File: config.mk
export PLATFORM = asap7
export DESIGN_NAME = stack_op_issuer_flat
export DESIGN_NICKNAME = d
export VERILOG_FILES = /design/src/rtl/stack_op_issuer_if.sv /design/src/rtl/stack_op_issuer.sv /design/src/flat_wrapper.sv
export SDC_FILE = /design/constraint.sdc
export NUM_CORES = 1
export LEC_CHECK = 0
export BUFFER_PORTS_ARGS = -buffer_cell BUFx2_ASAP7_75t_R
export CORE_MARGIN = 2
export CORE_UTILIZATION = 43
export CORNER = TC
export DETAILED_ROUTE_END_ITERATION = 7
export PLACE_DENSITY = 0.69
export SLEW_MARGIN = 20
export SYNTH_ARGS = -nofsm -noshare
export SYNTH_HDL_FRONTEND = slang
export SYNTH_SLANG_ARGS = --single-unit
File: constraint.sdc
# times in ps, capacitances in fF
create_clock -name clk -period 1405 [get_ports clk]
set_input_delay 351.25 -clock clk [delete_from_list [all_inputs] [get_ports clk]]
set_output_delay 351.25 -clock clk [all_outputs]
set_load 2 [all_outputs]
File: src/rtl/stack_op_issuer_if.sv
// Instruction handshake between the decoder (master) and the stack
// operation issuer (slave).
//
// Handshake: the master raises instr_valid with opcode/imm stable and keeps
// them unchanged until a cycle where instr_ready is also high. That cycle is
// the transfer. The slave samples nothing while instr_ready is low.
interface stack_op_issuer_if #(
  parameter int DBITS = 32
);
  logic             instr_valid;
  logic             instr_ready;
  logic [3:0]       opcode;
  logic [DBITS-1:0] imm;

  modport master (
    output instr_valid,
    output opcode,
    output imm,
    input  instr_ready
  );

  modport slave (
    input  instr_valid,
    input  opcode,
    input  imm,
    output instr_ready
  );
endinterface

File: src/rtl/stack_op_issuer.sv
// Stack operation issuer: accepts decoded stack instructions and drives the
// operand stack's pop/pop-second/push strobes. Single-cycle ops finish in the
// accept cycle. DUP and SWAP need extra push cycles because the stack file
// takes at most one push per cycle. Depth is tracked here so that underflow
// and overflow are caught before any strobe is issued.
module stack_op_issuer #(
  parameter int DBITS = 32,
  parameter int DEPTH = 256,
  parameter int CBITS = 9
) (
  input  logic             clk,
  input  logic             rst,
  stack_op_issuer_if.slave ins,
  output logic             st_en1,
  output logic             st_en2,
  output logic             st_we,
  output logic [DBITS-1:0] st_din,
  input  logic [DBITS-1:0] st_dout1,
  input  logic [DBITS-1:0] st_dout2,
  output logic [DBITS-1:0] result,
  output logic             result_valid,
  output logic [CBITS-1:0] depth,
  output logic             err,
  output logic [1:0]       dbg_state
);

  // Opcode map
  localparam logic [3:0] OP_NOP  = 4'd0;
  localparam logic [3:0] OP_PUSH = 4'd1;
  localparam logic [3:0] OP_POP  = 4'd2;
  localparam logic [3:0] OP_ADD  = 4'd3;
  localparam logic [3:0] OP_SUB  = 4'd4;
  localparam logic [3:0] OP_AND  = 4'd5;
  localparam logic [3:0] OP_OR   = 4'd6;
  localparam logic [3:0] OP_XOR  = 4'd7;
  localparam logic [3:0] OP_NOT  = 4'd8;
  localparam logic [3:0] OP_DUP  = 4'd9;
  localparam logic [3:0] OP_SWAP = 4'd10;

  // Sequencer states
  localparam logic [1:0] S_IDLE      = 2'd0;
  localparam logic [1:0] S_DUP_PUSH  = 2'd1;
  localparam logic [1:0] S_SW_PUSH_A = 2'd2;
  localparam logic [1:0] S_SW_PUSH_B = 2'd3;

  localparam logic [CBITS-1:0] DEPTH_C = CBITS'(DEPTH);
  localparam logic [CBITS-1:0] ONE_C   = CBITS'(1);
  localparam logic [CBITS-1:0] TWO_C   = CBITS'(2);

  logic [1:0]       state;
  logic [DBITS-1:0] tmp_a;
  logic [DBITS-1:0] tmp_b;

  // Decode results for the instruction currently on the handshake
  logic             legal;
  logic [1:0]       need;
  logic             is_alu;
  logic             underflow;
  logic             overflow;
  logic             guard;
  logic             accept;
  logic             fire;
  logic             reject;
  logic [DBITS-1:0] alu_res;

  assign dbg_state       = state;
  assign ins.instr_ready = (state == S_IDLE);
  assign accept          = ins.instr_valid && ins.instr_ready;

  // Operand requirement and legality of the presented opcode
  always_comb begin
    legal  = 1'b1;
    need   = 2'd0;
    is_alu = 1'b0;
    case (ins.opcode)
      OP_NOP, OP_PUSH: need = 2'd0;
      OP_POP, OP_NOT, OP_DUP: need = 2'd1;
      OP_ADD, OP_SUB, OP_AND, OP_OR, OP_XOR: begin
        need   = 2'd2;
        is_alu = 1'b1;
      end
      OP_SWAP: need = 2'd2;
      default: legal = 1'b0;
    endcase
  end

  // Guards: a guarded instruction is consumed but produces no strobes
  always_comb begin
    underflow = (depth < CBITS'(need));
    overflow  = ((ins.opcode == OP_PUSH) || (ins.opcode == OP_DUP)) &&
                (depth == DEPTH_C);
    guard     = !legal || underflow || overflow;
    fire      = accept && !guard;
    reject    = accept && guard;
  end

  // Binary ALU: second entry is the left operand, top of stack the right
  always_comb begin
    alu_res = '0;
    case (ins.opcode)
      OP_ADD:  alu_res = st_dout2 + st_dout1;
      OP_SUB:  alu_res = st_dout2 - st_dout1;
      OP_AND:  alu_res = st_dout2 & st_dout1;
      OP_OR:   alu_res = st_dout2 | st_dout1;
      OP_XOR:  alu_res = st_dout2 ^ st_dout1;
      default: alu_res = '0;
    endcase
  end

  // Stack strobes: accept-cycle op in IDLE, fixed pushes in sequencing states
  always_comb begin
    st_en1 = 1'b0;
    st_en2 = 1'b0;
    st_we  = 1'b0;
    st_din = '0;
    if (!rst) begin
      case (state)
        S_IDLE: begin
          if (fire) begin
            if (is_alu) begin
              st_en1 = 1'b1;
              st_en2 = 1'b1;
              st_we  = 1'b1;
              st_din = alu_res;
            end else begin
              case (ins.opcode)
                OP_PUSH: begin
                  st_we  = 1'b1;
                  st_din = ins.imm;
                end
                OP_POP: st_en1 = 1'b1;
                OP_NOT: begin
                  st_en1 = 1'b1;
                  st_we  = 1'b1;
                  st_din = ~st_dout1;
                end
                OP_DUP: begin
                  // Top is popped and rewritten in place; the copy follows.
                  st_en1 = 1'b1;
                  st_we  = 1'b1;
                  st_din = st_dout1;
                end
                OP_SWAP: begin
                  st_en1 = 1'b1;
                  st_en2 = 1'b1;
                end
                default: ;
              endcase
            end
          end
        end
        S_DUP_PUSH, S_SW_PUSH_A: begin
          st_we  = 1'b1;
          st_din = tmp_a;
        end
        S_SW_PUSH_B: begin
          st_we  = 1'b1;
          st_din = tmp_b;
        end
        default: ;
      endcase
    end
  end

  // Sequencer state and the operands latched for the follow-up pushes
  always_ff @(posedge clk or posedge rst) begin
    if (rst) begin
      state <= S_IDLE;
      tmp_a <= '0;
      tmp_b <= '0;
    end else begin
      case (state)
        S_IDLE: begin
          if (fire && (ins.opcode == OP_DUP)) begin
            tmp_a <= st_dout1;
            state <= S_DUP_PUSH;
          end else if (fire && (ins.opcode == OP_SWAP)) begin
            tmp_a <= st_dout1;
            tmp_b <= st_dout2;
            state <= S_SW_PUSH_A;
          end
        end
        S_DUP_PUSH:  state <= S_IDLE;
        S_SW_PUSH_A: state <= S_SW_PUSH_B;
        S_SW_PUSH_B: state <= S_IDLE;
        default:     state <= S_IDLE;
      endcase
    end
  end

  // Depth counter follows the net pops/pushes issued each cycle
  always_ff @(posedge clk or posedge rst) begin
    if (rst) begin
      depth <= '0;
    end else begin
      case (state)
        S_IDLE: begin
          if (fire) begin
            case (ins.opcode)
              OP_PUSH: depth <= depth + ONE_C;
              OP_POP, OP_ADD, OP_SUB, OP_AND, OP_OR, OP_XOR:
                depth <= depth - ONE_C;
              OP_SWAP: depth <= depth - TWO_C;
              default: ;
            endcase
          end
        end
        S_DUP_PUSH, S_SW_PUSH_A, S_SW_PUSH_B: depth <= depth + ONE_C;
        default: ;
      endcase
    end
  end

  // Popped value, its valid pulse, and the error pulse
  always_ff @(posedge clk or posedge rst) begin
    if (rst) begin
      result       <= '0;
      result_valid <= 1'b0;
      err          <= 1'b0;
    end else begin
      result_valid <= fire && (ins.opcode == OP_POP);
      err          <= reject;
      if (fire && (ins.opcode == OP_POP)) begin
        result <= st_dout1;
      end
    end
  end

endmodule

File: src/flat_wrapper.sv
// flat-port wrapper written by rule: the top's interface ports become plain ports
module stack_op_issuer_flat 
#(
  parameter int DBITS = 32,
  parameter int DEPTH = 256,
  parameter int CBITS = 9
)
  (clk, rst, st_en1, st_en2, st_we, st_din, st_dout1, st_dout2, result, result_valid, depth, err, dbg_state, ins_instr_valid, ins_opcode, ins_imm, ins_instr_ready);
  stack_op_issuer_if #(.DBITS(DBITS)) ins_i ();
  input  logic clk;
  input  logic rst;
  output logic st_en1;
  output logic st_en2;
  output logic st_we;
  output logic [DBITS-1:0] st_din;
  input  logic [DBITS-1:0] st_dout1;
  input  logic [DBITS-1:0] st_dout2;
  output logic [DBITS-1:0] result;
  output logic result_valid;
  output logic [CBITS-1:0] depth;
  output logic err;
  output logic [1:0] dbg_state;
  input wire logic [$bits(ins_i.instr_valid)-1:0] ins_instr_valid;
  input wire logic [$bits(ins_i.opcode)-1:0] ins_opcode;
  input wire logic [$bits(ins_i.imm)-1:0] ins_imm;
  output wire logic [$bits(ins_i.instr_ready)-1:0] ins_instr_ready;
  assign ins_i.instr_valid = ins_instr_valid;
  assign ins_i.opcode = ins_opcode;
  assign ins_i.imm = ins_imm;
  assign ins_instr_ready = ins_i.instr_ready;
  stack_op_issuer #(.DBITS(DBITS), .DEPTH(DEPTH), .CBITS(CBITS)) u_core (.clk(clk), .rst(rst), .ins(ins_i), .st_en1(st_en1), .st_en2(st_en2), .st_we(st_we), .st_din(st_din), .st_dout1(st_dout1), .st_dout2(st_dout2), .result(result), .result_valid(result_valid), .depth(depth), .err(err), .dbg_state(dbg_state));
endmodule
==> flow_metrics.tcl, run 1 <==
set metrics [dict create \
    clk_transition_reported_paths_ps 31 \
    worstHoldStart "u_core.tmp_a[20]" \
    yosys-top-cells-count "OA21x2_ASAP7_75t_R, AO21x1_ASAP7_75t_R, BUFx2_ASAP7_75t_R, INVx1_ASAP7_75t_R, DFFASRHQNx1_ASAP7_75t_R" \
    post-synth-top-count-cell "OA21x2_ASAP7_75t_R" \
    setup-tns-final_ps 0 \
    worst_r2r_path_cells 11 \
    cts_inserted_buffers 9 \
    maxCapViolCount 0 \
    global_route.usage.m4 0.03344 \
    setup.worst_path.start_class "input port" \
    synthesis.yosys.warnings 1 \
    synth_largest_area_cell "DFFASRHQNx1_ASAP7_75t_R" \
    clock-sinks 109 \
    clock_tree.htree_level_count 3 \
    final.setup.worst_slack_ps 96.28 \
    slowest_stage "OR5x1_ASAP7_75t_R" \
    groute.usage.overall 0.1075 \
    grt.m2_usage 0.2572 \
    via_count_of_the_first_global_routing_pass 13551 \
    syn2layout_area_growth_pct 8.854 \
    max-slew-margin-rel 0.2497 \
    finalClockSkew_ps 5.906 \
    synthesis.area_sq_um 179.2 \
    wl_per_cell_microns 3.038 \
    synth_top_area_frac 0.2306 \
    min_delay_path_depth 2 \
    synth_cell_type_count 46 \
    i_o_pins 184 \
    cp_max_stage_delay_ps 54 \
    fp.dieH_microns 24.41 \
    finalWirelength_mm 5.496 \
    cts_hold_buf 0 \
    hpwl_mm 4.192 \
    grt.busiest_layer "M2" \
    num_antenna_cells 0 \
    required_ps 1054 \
    finalWorstPathRequiredPeriod_ps 1309 \
    timing_worst_slew_pin_value_ps 240.1 \
    final.period_utilization 0.9315 \
    status "completed" \
    achievable-frequency_mhz 764.1 \
    drt_drc_violations_left 0 \
    synth.ff_latch_count 109 \
    timing.final.hold_violations 0 \
    layout.cell_area.non_filler_sq_um 195.0 \
    synthFlopType "DFFASRHQNx1_ASAP7_75t_R" \
    category_of_cells_accounting_for_the_largest_share_of_critical_path_delay "simple AND/OR/NAND/NOR gates" \
    insertion_delay_ps 73 \
    gr-total-overflow 0 \
    reg2reg_setup_slack_ps 741 \
    final-max-slew-violation-count 0 \
    cts_max_path_buffers 2 \
    crit_path_max_fanout 11 \
    final_layout_size_suffix_gt1_frac 0.4274 \
    worst-setup-path-type "in2out" \
    core-area_sq_um 412.3 \
    worst_setup_path_end_kind "primary output" \
    p_per_area_nw_per_um2 2721 \
    detail_route.vias_per_cell 8.703 \
    r2r_start "u_core.depth[1]" \
    cts.repair.resized 0 \
    p_leak_uw 0.1491 \
    placement.io_buffers 183 \
    peakVddDrop_uv 974.5 \
    timing.final.setup_violations 0 \
    placedCellCount 1791 \
    dp_slack_ps 104.1 \
    die_width_microns 24.41 \
    hold_class "reg2reg" \
    worst_r2r_endpoint "u_core.result[0]" \
    drt_first_pass_iters 7 \
    initial_utilization 0.4346 \
    critical_path.cell_chain "BUFx2 -> OR2x2 -> OR3x1 -> AND2x2 -> XNOR2x2 -> FAx1 -> OR5x1 -> OA211x2 -> AO221x1 -> AND4x1 -> OA211x2 -> OR5x1 -> AND4x1 -> OR3x1 -> XOR2x2 -> AO222x2 -> BUFx2" \
    drt_iter0_markers 466 \
    cts.repair_timing.setup_buffer_count 0 \
    postRouteAntennaNets 0 \
    netlist_instances 1468 \
    grt_max_degree 62 \
    post_place_cell_area_sq_um 192.8 \
    gpl.final_weighted_congestion 0.6612 \
    cts_root_buf "BUFx4_ASAP7_75t_R" \
    ys_async_sr_fraction 1.000 \
    worstPathBufferInverterCount 2 \
    worstPathArrival_ps 957 \
    number_of_cells_in_the_finished_layout_apart_from_fillers 1809 \
    detailroute.via_count 15743 \
    wire_length_of_the_first_global_routing_pass_mm 7.999 \
    rows 75 \
    synth.yosys.seq_area_share 0.2306 \
    min_delay_worst_endpoint "u_core.tmp_a[20]" \
    num-nets-final 1758 \
    syn_area_per_cell_sq_um 0.1220 \
    gr-usage-m3 0.2011 \
    grt_setup_unrepaired "no" \
    die-area_sq_um 595.9 \
    ys_top_cells_by_area "DFFASRHQNx1_ASAP7_75t_R, OA21x2_ASAP7_75t_R, AO21x1_ASAP7_75t_R" \
    tritoncts "done" \
]
==> cells by family (layout without fill, tap and decap cells) <==
logic type / Yosys count / after routing / synth area share
buffers and inverters: 241 / 324 / 0.08244
AND/OR/NAND/NOR: 491 / 491 / 0.2526
XOR/XNOR: 82 / 82 / 0.07381
other: 1 / 109 / 0.0002441
AO/OA/AOI/OAI: 526 / 526 / 0.3467
adder cells (fa/ha/maj): 18 / 18 / 0.01359
flip-flops: 109 / 109 / 0.2306
==> metal layers <==
metal | routed length (microns) | vias to the layer above
M3 | 2436 | 1416
M7 | 0 | -
M6 | 6 | 0
M4 | 793 | 179
M5 | 274 | 6
M2 | 1985 | 8602
M1 | - | 5540
==> layout by cell type (no fill, tap or decap), types with 17 or more instances in the layout <==
| cell | Yosys | routed |
|---|---|---|
| OR2x2_ASAP7_75t_R | 63 | 63 |
| DFFASRHQNx1_ASAP7_75t_R | 109 | 109 |
| AO32x1_ASAP7_75t_R | 37 | 37 |
| XOR2x2_ASAP7_75t_R | 27 | 27 |
| NAND2x1_ASAP7_75t_R | 105 | 105 |
| AND2x2_ASAP7_75t_R | 88 | 88 |
| NOR2x1_ASAP7_75t_R | 46 | 46 |
| OA21x2_ASAP7_75t_R | 142 | 142 |
| INVx1_ASAP7_75t_R | 110 | 109 |
| AND3x1_ASAP7_75t_R | 60 | 60 |
| OR4x1_ASAP7_75t_R | 26 | 26 |
| OA211x2_ASAP7_75t_R | 42 | 42 |
| AOI21x1_ASAP7_75t_R | 29 | 29 |
| XNOR2x2_ASAP7_75t_R | 50 | 50 |
| BUFx2_ASAP7_75t_R | 119 | 184 |
| AO21x1_ASAP7_75t_R | 133 | 132 |
| TIEHIx1_ASAP7_75t_R | 1 | 109 |
| OR3x1_ASAP7_75t_R | 57 | 57 |
| MAJx2_ASAP7_75t_R | 17 | 17 |
==> stage by stage <==
stage                     hold slack, ps  power, uW    util
after floorplan                    68.13      421.1       -
after global placement             70.41      477.9  0.4677
after detailed placement           69.93      480.3  0.4677
after CTS                          68.66      530.4  0.4724
after global routing               70.59      550.0  0.4731
final                              68.29      530.7  0.4731
==> registers in the layout, summed over array words and instances, names as in the netlist <==
register	count
u_core.dbg_state	2
u_core.result	32
u_core.depth	9
u_core.tmp_a	32
u_core.tmp_b	32
u_core.result_valid	1
u_core.err	1
==> tightest hold or removal path, delay by kind of cell, from the launching register on <==
| family | cells | cell delay, ps |
|---|---|---|
| compound gates | 1 | 16 |
| simple gates | 1 | 11 |
| flops | 1 | 62 |
==> how the worst max path moves through the flow <==
| stage | startpoint | to | slack (ps) | cells past startpoint |
|---|---|---|---|---|
| after detailed placement | ins_opcode[1] | st_din[30] | 104 | 17 |
| after global placement | ins_opcode[1] | st_din[30] | 110 | 17 |
| after global routing | ins_opcode[1] | st_din[30] | 89 | 17 |
| after floorplan | ins_opcode[0] | st_din[30] | 87 | 20 |
| after CTS | ins_opcode[1] | st_din[30] | 104 | 17 |
| final | ins_opcode[1] | st_din[30] | 96 | 17 |
==> power by group <==
part           internal, uW  total [uW]  switching (uW)
logic                   154         294             140
registers               151         186            34.8
clock network          18.7        51.0            32.3
==> area by class of cell <==
cell class              count  area [sq um]
fillers                  2182         217.2
multi-input cells        1117         123.0
flip-flops and latches    109         41.32
repair buffers            198         14.77
inverters                 110         4.841
tie cells                 109         4.768
well taps                 150         4.374
clock buffers              12         1.341
clock inverters             4        0.5686
Note: power is estimated with default switching activity, not from simulation.
==> run 2, diff against run 1 <==
ABC_AREA = 1   (was not set)
==> run 2 against run 1 <==
Compared with the run above: setup slack improved by 63 ps; cell area grew 4.4%; via count up 0.89%; worst hold slack worse by 0.21 ps; clock power up 5.9%; synthesized cell count grew 13%; clock-buffer cell count stayed put; power shrank 8.7%; combinational power down 6%; flip-flop and latch count is the same; largest cell class unchanged.
==> flow_metrics.tcl, run 2 <==
set metrics [dict create \
    insertion_delay_ps 75 \
    number_of_cells_in_the_finished_layout_apart_from_fillers 2039 \
    status "completed" \
    core-area_sq_um 423.3 \
    synth_cell_type_count 43 \
    placedCellCount 2021 \
    detail_route.vias_per_cell 7.790 \
    via_count_of_the_first_global_routing_pass 14240 \
    slowest_stage "BUFx3_ASAP7_75t_R" \
    wl_m4_microns 611 \
    die_width_microns 24.71 \
    yosys-top-cells-count "INVx1_ASAP7_75t_R, AO21x1_ASAP7_75t_R, NOR2x1_ASAP7_75t_R, NAND2x1_ASAP7_75t_R" \
    syn2layout_area_growth_pct 10.32 \
    groute.usage.overall 0.1007 \
    drt_first_pass_iters 4 \
    cts_max_path_buffers 2 \
    synthFlopType "DFFASRHQNx1_ASAP7_75t_R" \
    synth.yosys.seq_area_share 0.2240 \
    max-slew-margin-rel 0.2807 \
    worst_r2r_endpoint "u_core.tmp_a[2]" \
    grt_max_degree 79 \
    gpl.final_weighted_congestion 0.6090 \
    setup.worst_path.start_class "input port" \
    timing.final.setup_violations 0 \
    detailroute.via_count 15883 \
    multiInputGateArea_sq_um 123.5 \
    gr-total-overflow 0 \
    postRouteAntennaNets 0 \
    final.period_utilization 0.8869 \
    cts_hold_buf 0 \
    worst_setup_path_end_kind "primary output" \
    cts_inserted_buffers 9 \
    i_o_pins 184 \
    synth_largest_area_cell "DFFASRHQNx1_ASAP7_75t_R" \
    detail_route.wirelength.m2_mm 1.888 \
    drt_drc_violations_left 0 \
    dp_slack_ps 165.9 \
    cts_root_buf "BUFx4_ASAP7_75t_R" \
    worst_r2r_path_cells 11 \
    initial_utilization 0.4358 \
    cts.repair.resized 0 \
    die-area_sq_um 610.7 \
    p_per_area_nw_per_um2 2380 \
    p_leak_uw 0.1499 \
    fp.dieH_microns 24.71 \
    finalWirelength_mm 5.208 \
    registers_with_the_most_flip_flops "u_core.result x32, u_core.tmp_a x32, u_core.tmp_b x32" \
    clock_tree.htree_level_count 3 \
    hold_class "reg2reg" \
    placement.io_buffers 183 \
    timing.final.hold_violations 0 \
    min_delay_path_depth 2 \
    num-nets-final 1986 \
    num_antenna_cells 0 \
    min_delay_worst_endpoint "u_core.tmp_a[14]" \
    rows 76 \
    cpMostUsedCell "NAND2x1_ASAP7_75t_R" \
    final_cell_mix "INVx1_ASAP7_75t_R, AO21x1_ASAP7_75t_R, BUFx2_ASAP7_75t_R" \
    tritoncts "done" \
    fill_cell_instance_count_of_the_final_layout 2337 \
    critical_path.cell_chain "BUFx2 -> INVx2 -> NOR2x2 -> NAND2x2 -> BUFx3 -> OAI21x1 -> NAND2x1 -> AOI21x1 -> NOR2x1 -> INVx1 -> NAND2x1 -> INVx2 -> NAND2x1 -> NOR2x1 -> NAND2x1 -> NAND2x1 -> XOR2x2 -> NOR2x1 -> OAI21x1 -> AOI21x1 -> BUFx2" \
    worst-setup-path-type "in2out" \
    required_ps 1054 \
    syn_area_per_cell_sq_um 0.1112 \
    r2r_start "u_core.depth[1]" \
    synth_top_area_frac 0.2240 \
    finalWorstPathRequiredPeriod_ps 1246 \
    synthesis.area_sq_um 184.5 \
    final-max-slew-violation-count 0 \
    netlist_instances 1659 \
    wire_length_of_the_first_global_routing_pass_mm 7.889 \
    post-synth-top-count-cell "INVx1_ASAP7_75t_R" \
    worstHoldStart "u_core.tmp_a[14]" \
    wl_per_cell_microns 2.554 \
    hpwl_mm 4.016 \
    grt_setup_unrepaired "no" \
    final.setup.worst_slack_ps 158.9 \
    clk_transition_reported_paths_ps 33 \
    final_layout_size_suffix_gt1_frac 0.2194 \
    layout.cell_area.non_filler_sq_um 203.5 \
    timing_worst_slew_pin_value_ps 230.2 \
    cp_max_stage_delay_ps 75 \
    detailroute.wirelength.m3_mm 2.499 \
    drt_iter0_markers 323 \
    synthesis.yosys.warnings 1 \
    ys_top_cells_by_area "DFFASRHQNx1_ASAP7_75t_R, AO21x1_ASAP7_75t_R, NOR2x1_ASAP7_75t_R" \
    crit_path_max_fanout 25 \
    worst_hold_slack_ps 68.07 \
    clock-sinks 109 \
    worstPathArrival_ps 895 \
    register_area_sq_um 41.32 \
    ys_async_sr_fraction 1.000 \
    setup-tns-final_ps 0 \
    synth.ff_latch_count 109 \
    achievable-frequency_mhz 802.5 \
    maxCapViolCount 0 \
    finalClockSkew_ps 6.953 \
    peakVddDrop_uv 1079 \
    layout.cells.most_common "INVx1_ASAP7_75t_R" \
    reg2reg_setup_slack_ps 763 \
    post_place_cell_area_sq_um 200.8 \
    cts.repair_timing.setup_buffer_count 0 \
]
## run 2: cell types whose count changed after synthesis, moves of 50 or more
cell	delta
OR2x2_ASAP7_75t_R	-59
OA21x2_ASAP7_75t_R	-70
AO21x1_ASAP7_75t_R	+65
AOI21x1_ASAP7_75t_R	+82
AND2x2_ASAP7_75t_R	-52
NOR2x1_ASAP7_75t_R	+118
XNOR2x2_ASAP7_75t_R	-50
OAI21x1_ASAP7_75t_R	+100
INVx1_ASAP7_75t_R	+151
## run 2: worst max path at each step
stage	from	endpoint	slack, ps	cells past startpoint
final	ins_opcode[2]	st_din[19]	159	21
after global routing	ins_opcode[2]	st_din[19]	136	21
after CTS	ins_opcode[2]	st_din[19]	165	21
after detailed placement	ins_opcode[2]	st_din[21]	166	20
after global placement	ins_opcode[2]	st_din[31]	175	19
after floorplan	st_dout1[2]	st_din[31]	314	17
## run 2: power breakdown
group / internal [uW] / total, uW / switching (uW)
Sequential: 137 / 154 / 16.4
Combinational: 115 / 277 / 161
Clock: 21.3 / 54.0 / 32.7
Total: 274 / 484 / 210
## run 2: area by class of cell
cell class | instances | area share
well taps | 152 | 0.02178
tie cells | 109 | 0.02343
flip-flops and latches | 109 | 0.2030
clock buffers | 12 | 0.007379
multi-input cells | 1185 | 0.6066
inverters | 269 | 0.05882
clock inverters | 4 | 0.001648
repair buffers | 199 | 0.07730
## run 2: kinds of logic after synthesis
family,Yosys count,share of synthesized area
AO/OA/AOI/OAI,598,0.3511
XOR/XNOR,45,0.03928
adder cells (fa/ha/maj),3,0.002529
buffers and inverters,364,0.1066
flip-flops,109,0.2240
other,1,0.0002371
AND/OR/NAND/NOR,539,0.2762
## run 2: metrics by stage
| step | utilization | total power, uW |
|---|---|---|
| 2_1_floorplan | - | 376.6 |
| 3_3_place_gp | 0.4737 | 427.8 |
| 3_5_place_dp | 0.4744 | 430.5 |
| 4_1_cts | 0.4787 | 484.4 |
| 5_1_grt | 0.4808 | 505.5 |
| 6_report | 0.4808 | 484.3 |
## run 2: critical path: cells and delay by family
family,cells,cell delay [ps]
AOI/OAI and AO/OA,4,78
and+or+nand+nor,10,234
buffers and inverters,6,177
xor gates and xnor gates,1,38
## run 2: per-layer routing
metal  track usage  share of wire  up-vias
M1               -              -     5866
M2          0.2286           0.36     8762
M3          0.2015           0.48     1106
M4         0.03076           0.12      147
M5         0.02998          0.040        2
M6               0              0        0
M7               0              0        -
==> run 3, diff against run 2 <==
ABC_AREA = not set   (was 1)
CORE_UTILIZATION = 55   (was 43)
PLACE_DENSITY = 0.83   (was 0.69)
==> run 3 against run 2 <==
Compared with the run above: worst hold slack better by 1.2 ps; final cell count is 12% lower; maximum frequency is 5.5% lower; power is 10% higher.
==> flow_metrics.tcl, run 3 (synthesis results as in run 1) <==
set metrics [dict create \
    num_antenna_cells 0 \
    required_ps 1054 \
    layout.cell_area.non_filler_sq_um 194.6 \
    final.period_utilization 0.9388 \
    achievable-frequency_mhz 758.2 \
    detailroute.wirelength.m3_mm 2.276 \
    timing.final.hold_violations 0 \
    min_delay_path_depth 2 \
    clock-sinks 109 \
    final.setup.worst_slack_ps 86.04 \
    cts_root_buf "BUFx4_ASAP7_75t_R" \
    worstPathArrival_ps 968 \
    die-area_sq_um 486.1 \
    syn2layout_area_growth_pct 8.626 \
    post_place_cell_area_sq_um 192.2 \
    cts.repair_timing.setup_buffer_count 0 \
    dp_slack_ps 94.85 \
    drt_drc_violations_left 0 \
    worstHoldStart "u_core.tmp_b[8]" \
    worst_r2r_path_cells 9 \
    num-nets-final 1759 \
    number_of_cells_in_the_finished_layout_apart_from_fillers 1791 \
    grt_setup_unrepaired "no" \
    hold_class "reg2reg" \
    groute.usage.overall 0.1243 \
    worst-setup-path-type "in2out" \
    postRouteAntennaNets 0 \
    core-area_sq_um 320.4 \
    placedCellCount 1772 \
    max-slew-margin-rel 0.3022 \
    fill_cell_instance_count_of_the_final_layout 1776 \
    grt_max_degree 66 \
    setup-tns-final_ps 0 \
    timing.final.setup_violations 0 \
    tritoncts "done" \
    crit_path_max_fanout 19 \
    peakVddDrop_uv 635.3 \
    finalClockSkew_ps 6.943 \
    cts_max_path_buffers 2 \
    final-max-slew-violation-count 0 \
    p_per_area_nw_per_um2 2739 \
    rows 66 \
    drt_iter0_markers 420 \
    r2r_start "u_core.depth[2]" \
    gr-total-overflow 0 \
    i_o_pins 184 \
    status "completed" \
    detail_route.vias_per_cell 8.833 \
    reg2reg_setup_slack_ps 778 \
    worst_setup_path_end_kind "primary output" \
    placement.io_buffers 183 \
    wire_length_of_the_first_global_routing_pass_mm 7.668 \
    layout.cells.most_common "BUFx2_ASAP7_75t_R" \
    timing_worst_slew_pin_value_ps 223.3 \
    final_layout_size_suffix_gt1_frac 0.4274 \
    hpwl_mm 4.016 \
    wl_m4_mm 1.013 \
    die_width_microns 22.05 \
    finalWorstPathRequiredPeriod_ps 1319 \
    p_leak_uw 0.1501 \
    insertion_delay_ps 73 \
    finalWirelength_mm 5.243 \
    via_count_of_the_first_global_routing_pass 13558 \
    worst_hold_slack_ps 69.27 \
    gpl.final_weighted_congestion 0.6299 \
    cts_hold_buf 0 \
    cts_inserted_buffers 9 \
    cts.repair.resized 0 \
    worst_r2r_endpoint "u_core.tmp_a[4]" \
    setup.worst_path.start_class "input port" \
    clock_tree.htree_level_count 3 \
    fp.dieH_microns 22.05 \
    maxCapViolCount 0 \
    clk_transition_reported_paths_ps 31 \
    wl_per_cell_microns 2.927 \
    detailroute.via_count 15820 \
    drt_first_pass_iters 4 \
    initial_utilization 0.5591 \
    min_delay_worst_endpoint "u_core.tmp_b[8]" \
    final_cell_mix "BUFx2_ASAP7_75t_R, OA21x2_ASAP7_75t_R, AO21x1_ASAP7_75t_R" \
    registers_with_the_most_flip_flops "u_core.result x32, u_core.tmp_a x32, u_core.tmp_b x32" \
    detail_route.wirelength.m2_mm 1.698 \
]
==> run 3: routing by layer <==
layer	GRT usage	share of wire	up-vias
M4	0.05404	0.19	241
M3	0.2256	0.43	1685
M7	0	0	-
M1	-	-	5541
M5	0.03642	0.048	2
M6	0	0.00076	0
M2	0.2959	0.32	8351
==> run 3: power by group <==
group,internal (uW),switching (uW),leakage (uW)
logic,154,140,0.127
clock network,21.9,31.0,0.00224
registers,151,35.7,0.0204
==> run 3: area by class of cell <==
cell class,count,area [sq um],area share
flip-flops and latches,109,41.32,0.2123
clock buffers,13,1.604,0.008241
clock inverters,2,0.1604,0.0008241
inverters,110,4.841,0.02487
well taps,132,3.849,0.01978
tie cells,109,4.768,0.02450
repair buffers,199,15.03,0.07724
multi-input cells,1117,123.0,0.6322
==> run 3: worst max-delay path: stages <==
cell and delay (ps):
BUFx2_ASAP7_75t_R 40, OR2x2_ASAP7_75t_R 50, OR3x1_ASAP7_75t_R 38, AND2x2_ASAP7_75t_R 22
XNOR2x2_ASAP7_75t_R 31, FAx1_ASAP7_75t_R 40, OR5x1_ASAP7_75t_R 54, OA211x2_ASAP7_75t_R 36
AO221x1_ASAP7_75t_R 34, AND4x1_ASAP7_75t_R 27, OA211x2_ASAP7_75t_R 38, OR5x1_ASAP7_75t_R 55
AND4x1_ASAP7_75t_R 22, OR3x1_ASAP7_75t_R 28, XOR2x2_ASAP7_75t_R 27, AO222x2_ASAP7_75t_R 42
BUFx2_ASAP7_75t_R 24
==> run 3: worst max path at each step <==
stage	start	cells past startpoint	slack, ps	to
5_1_grt	ins_opcode[0]	17	77	st_din[30]
3_3_place_gp	ins_opcode[0]	17	99	st_din[30]
3_5_place_dp	ins_opcode[0]	17	95	st_din[30]
6_report	ins_opcode[0]	17	86	st_din[30]
4_1_cts	ins_opcode[0]	17	94	st_din[30]
2_1_floorplan	ins_opcode[0]	20	87	st_din[30]
==> run 3: stage by stage <==
| stage | utilization | total power [uW] |
|---|---|---|
| after floorplan | - | 421.1 |
| after global placement | 0.5998 | 475.6 |
| after detailed placement | 0.5998 | 479.8 |
| after CTS | 0.6053 | 530.9 |
| after global routing | 0.6073 | 549.6 |
| final | 0.6073 | 533.1 |
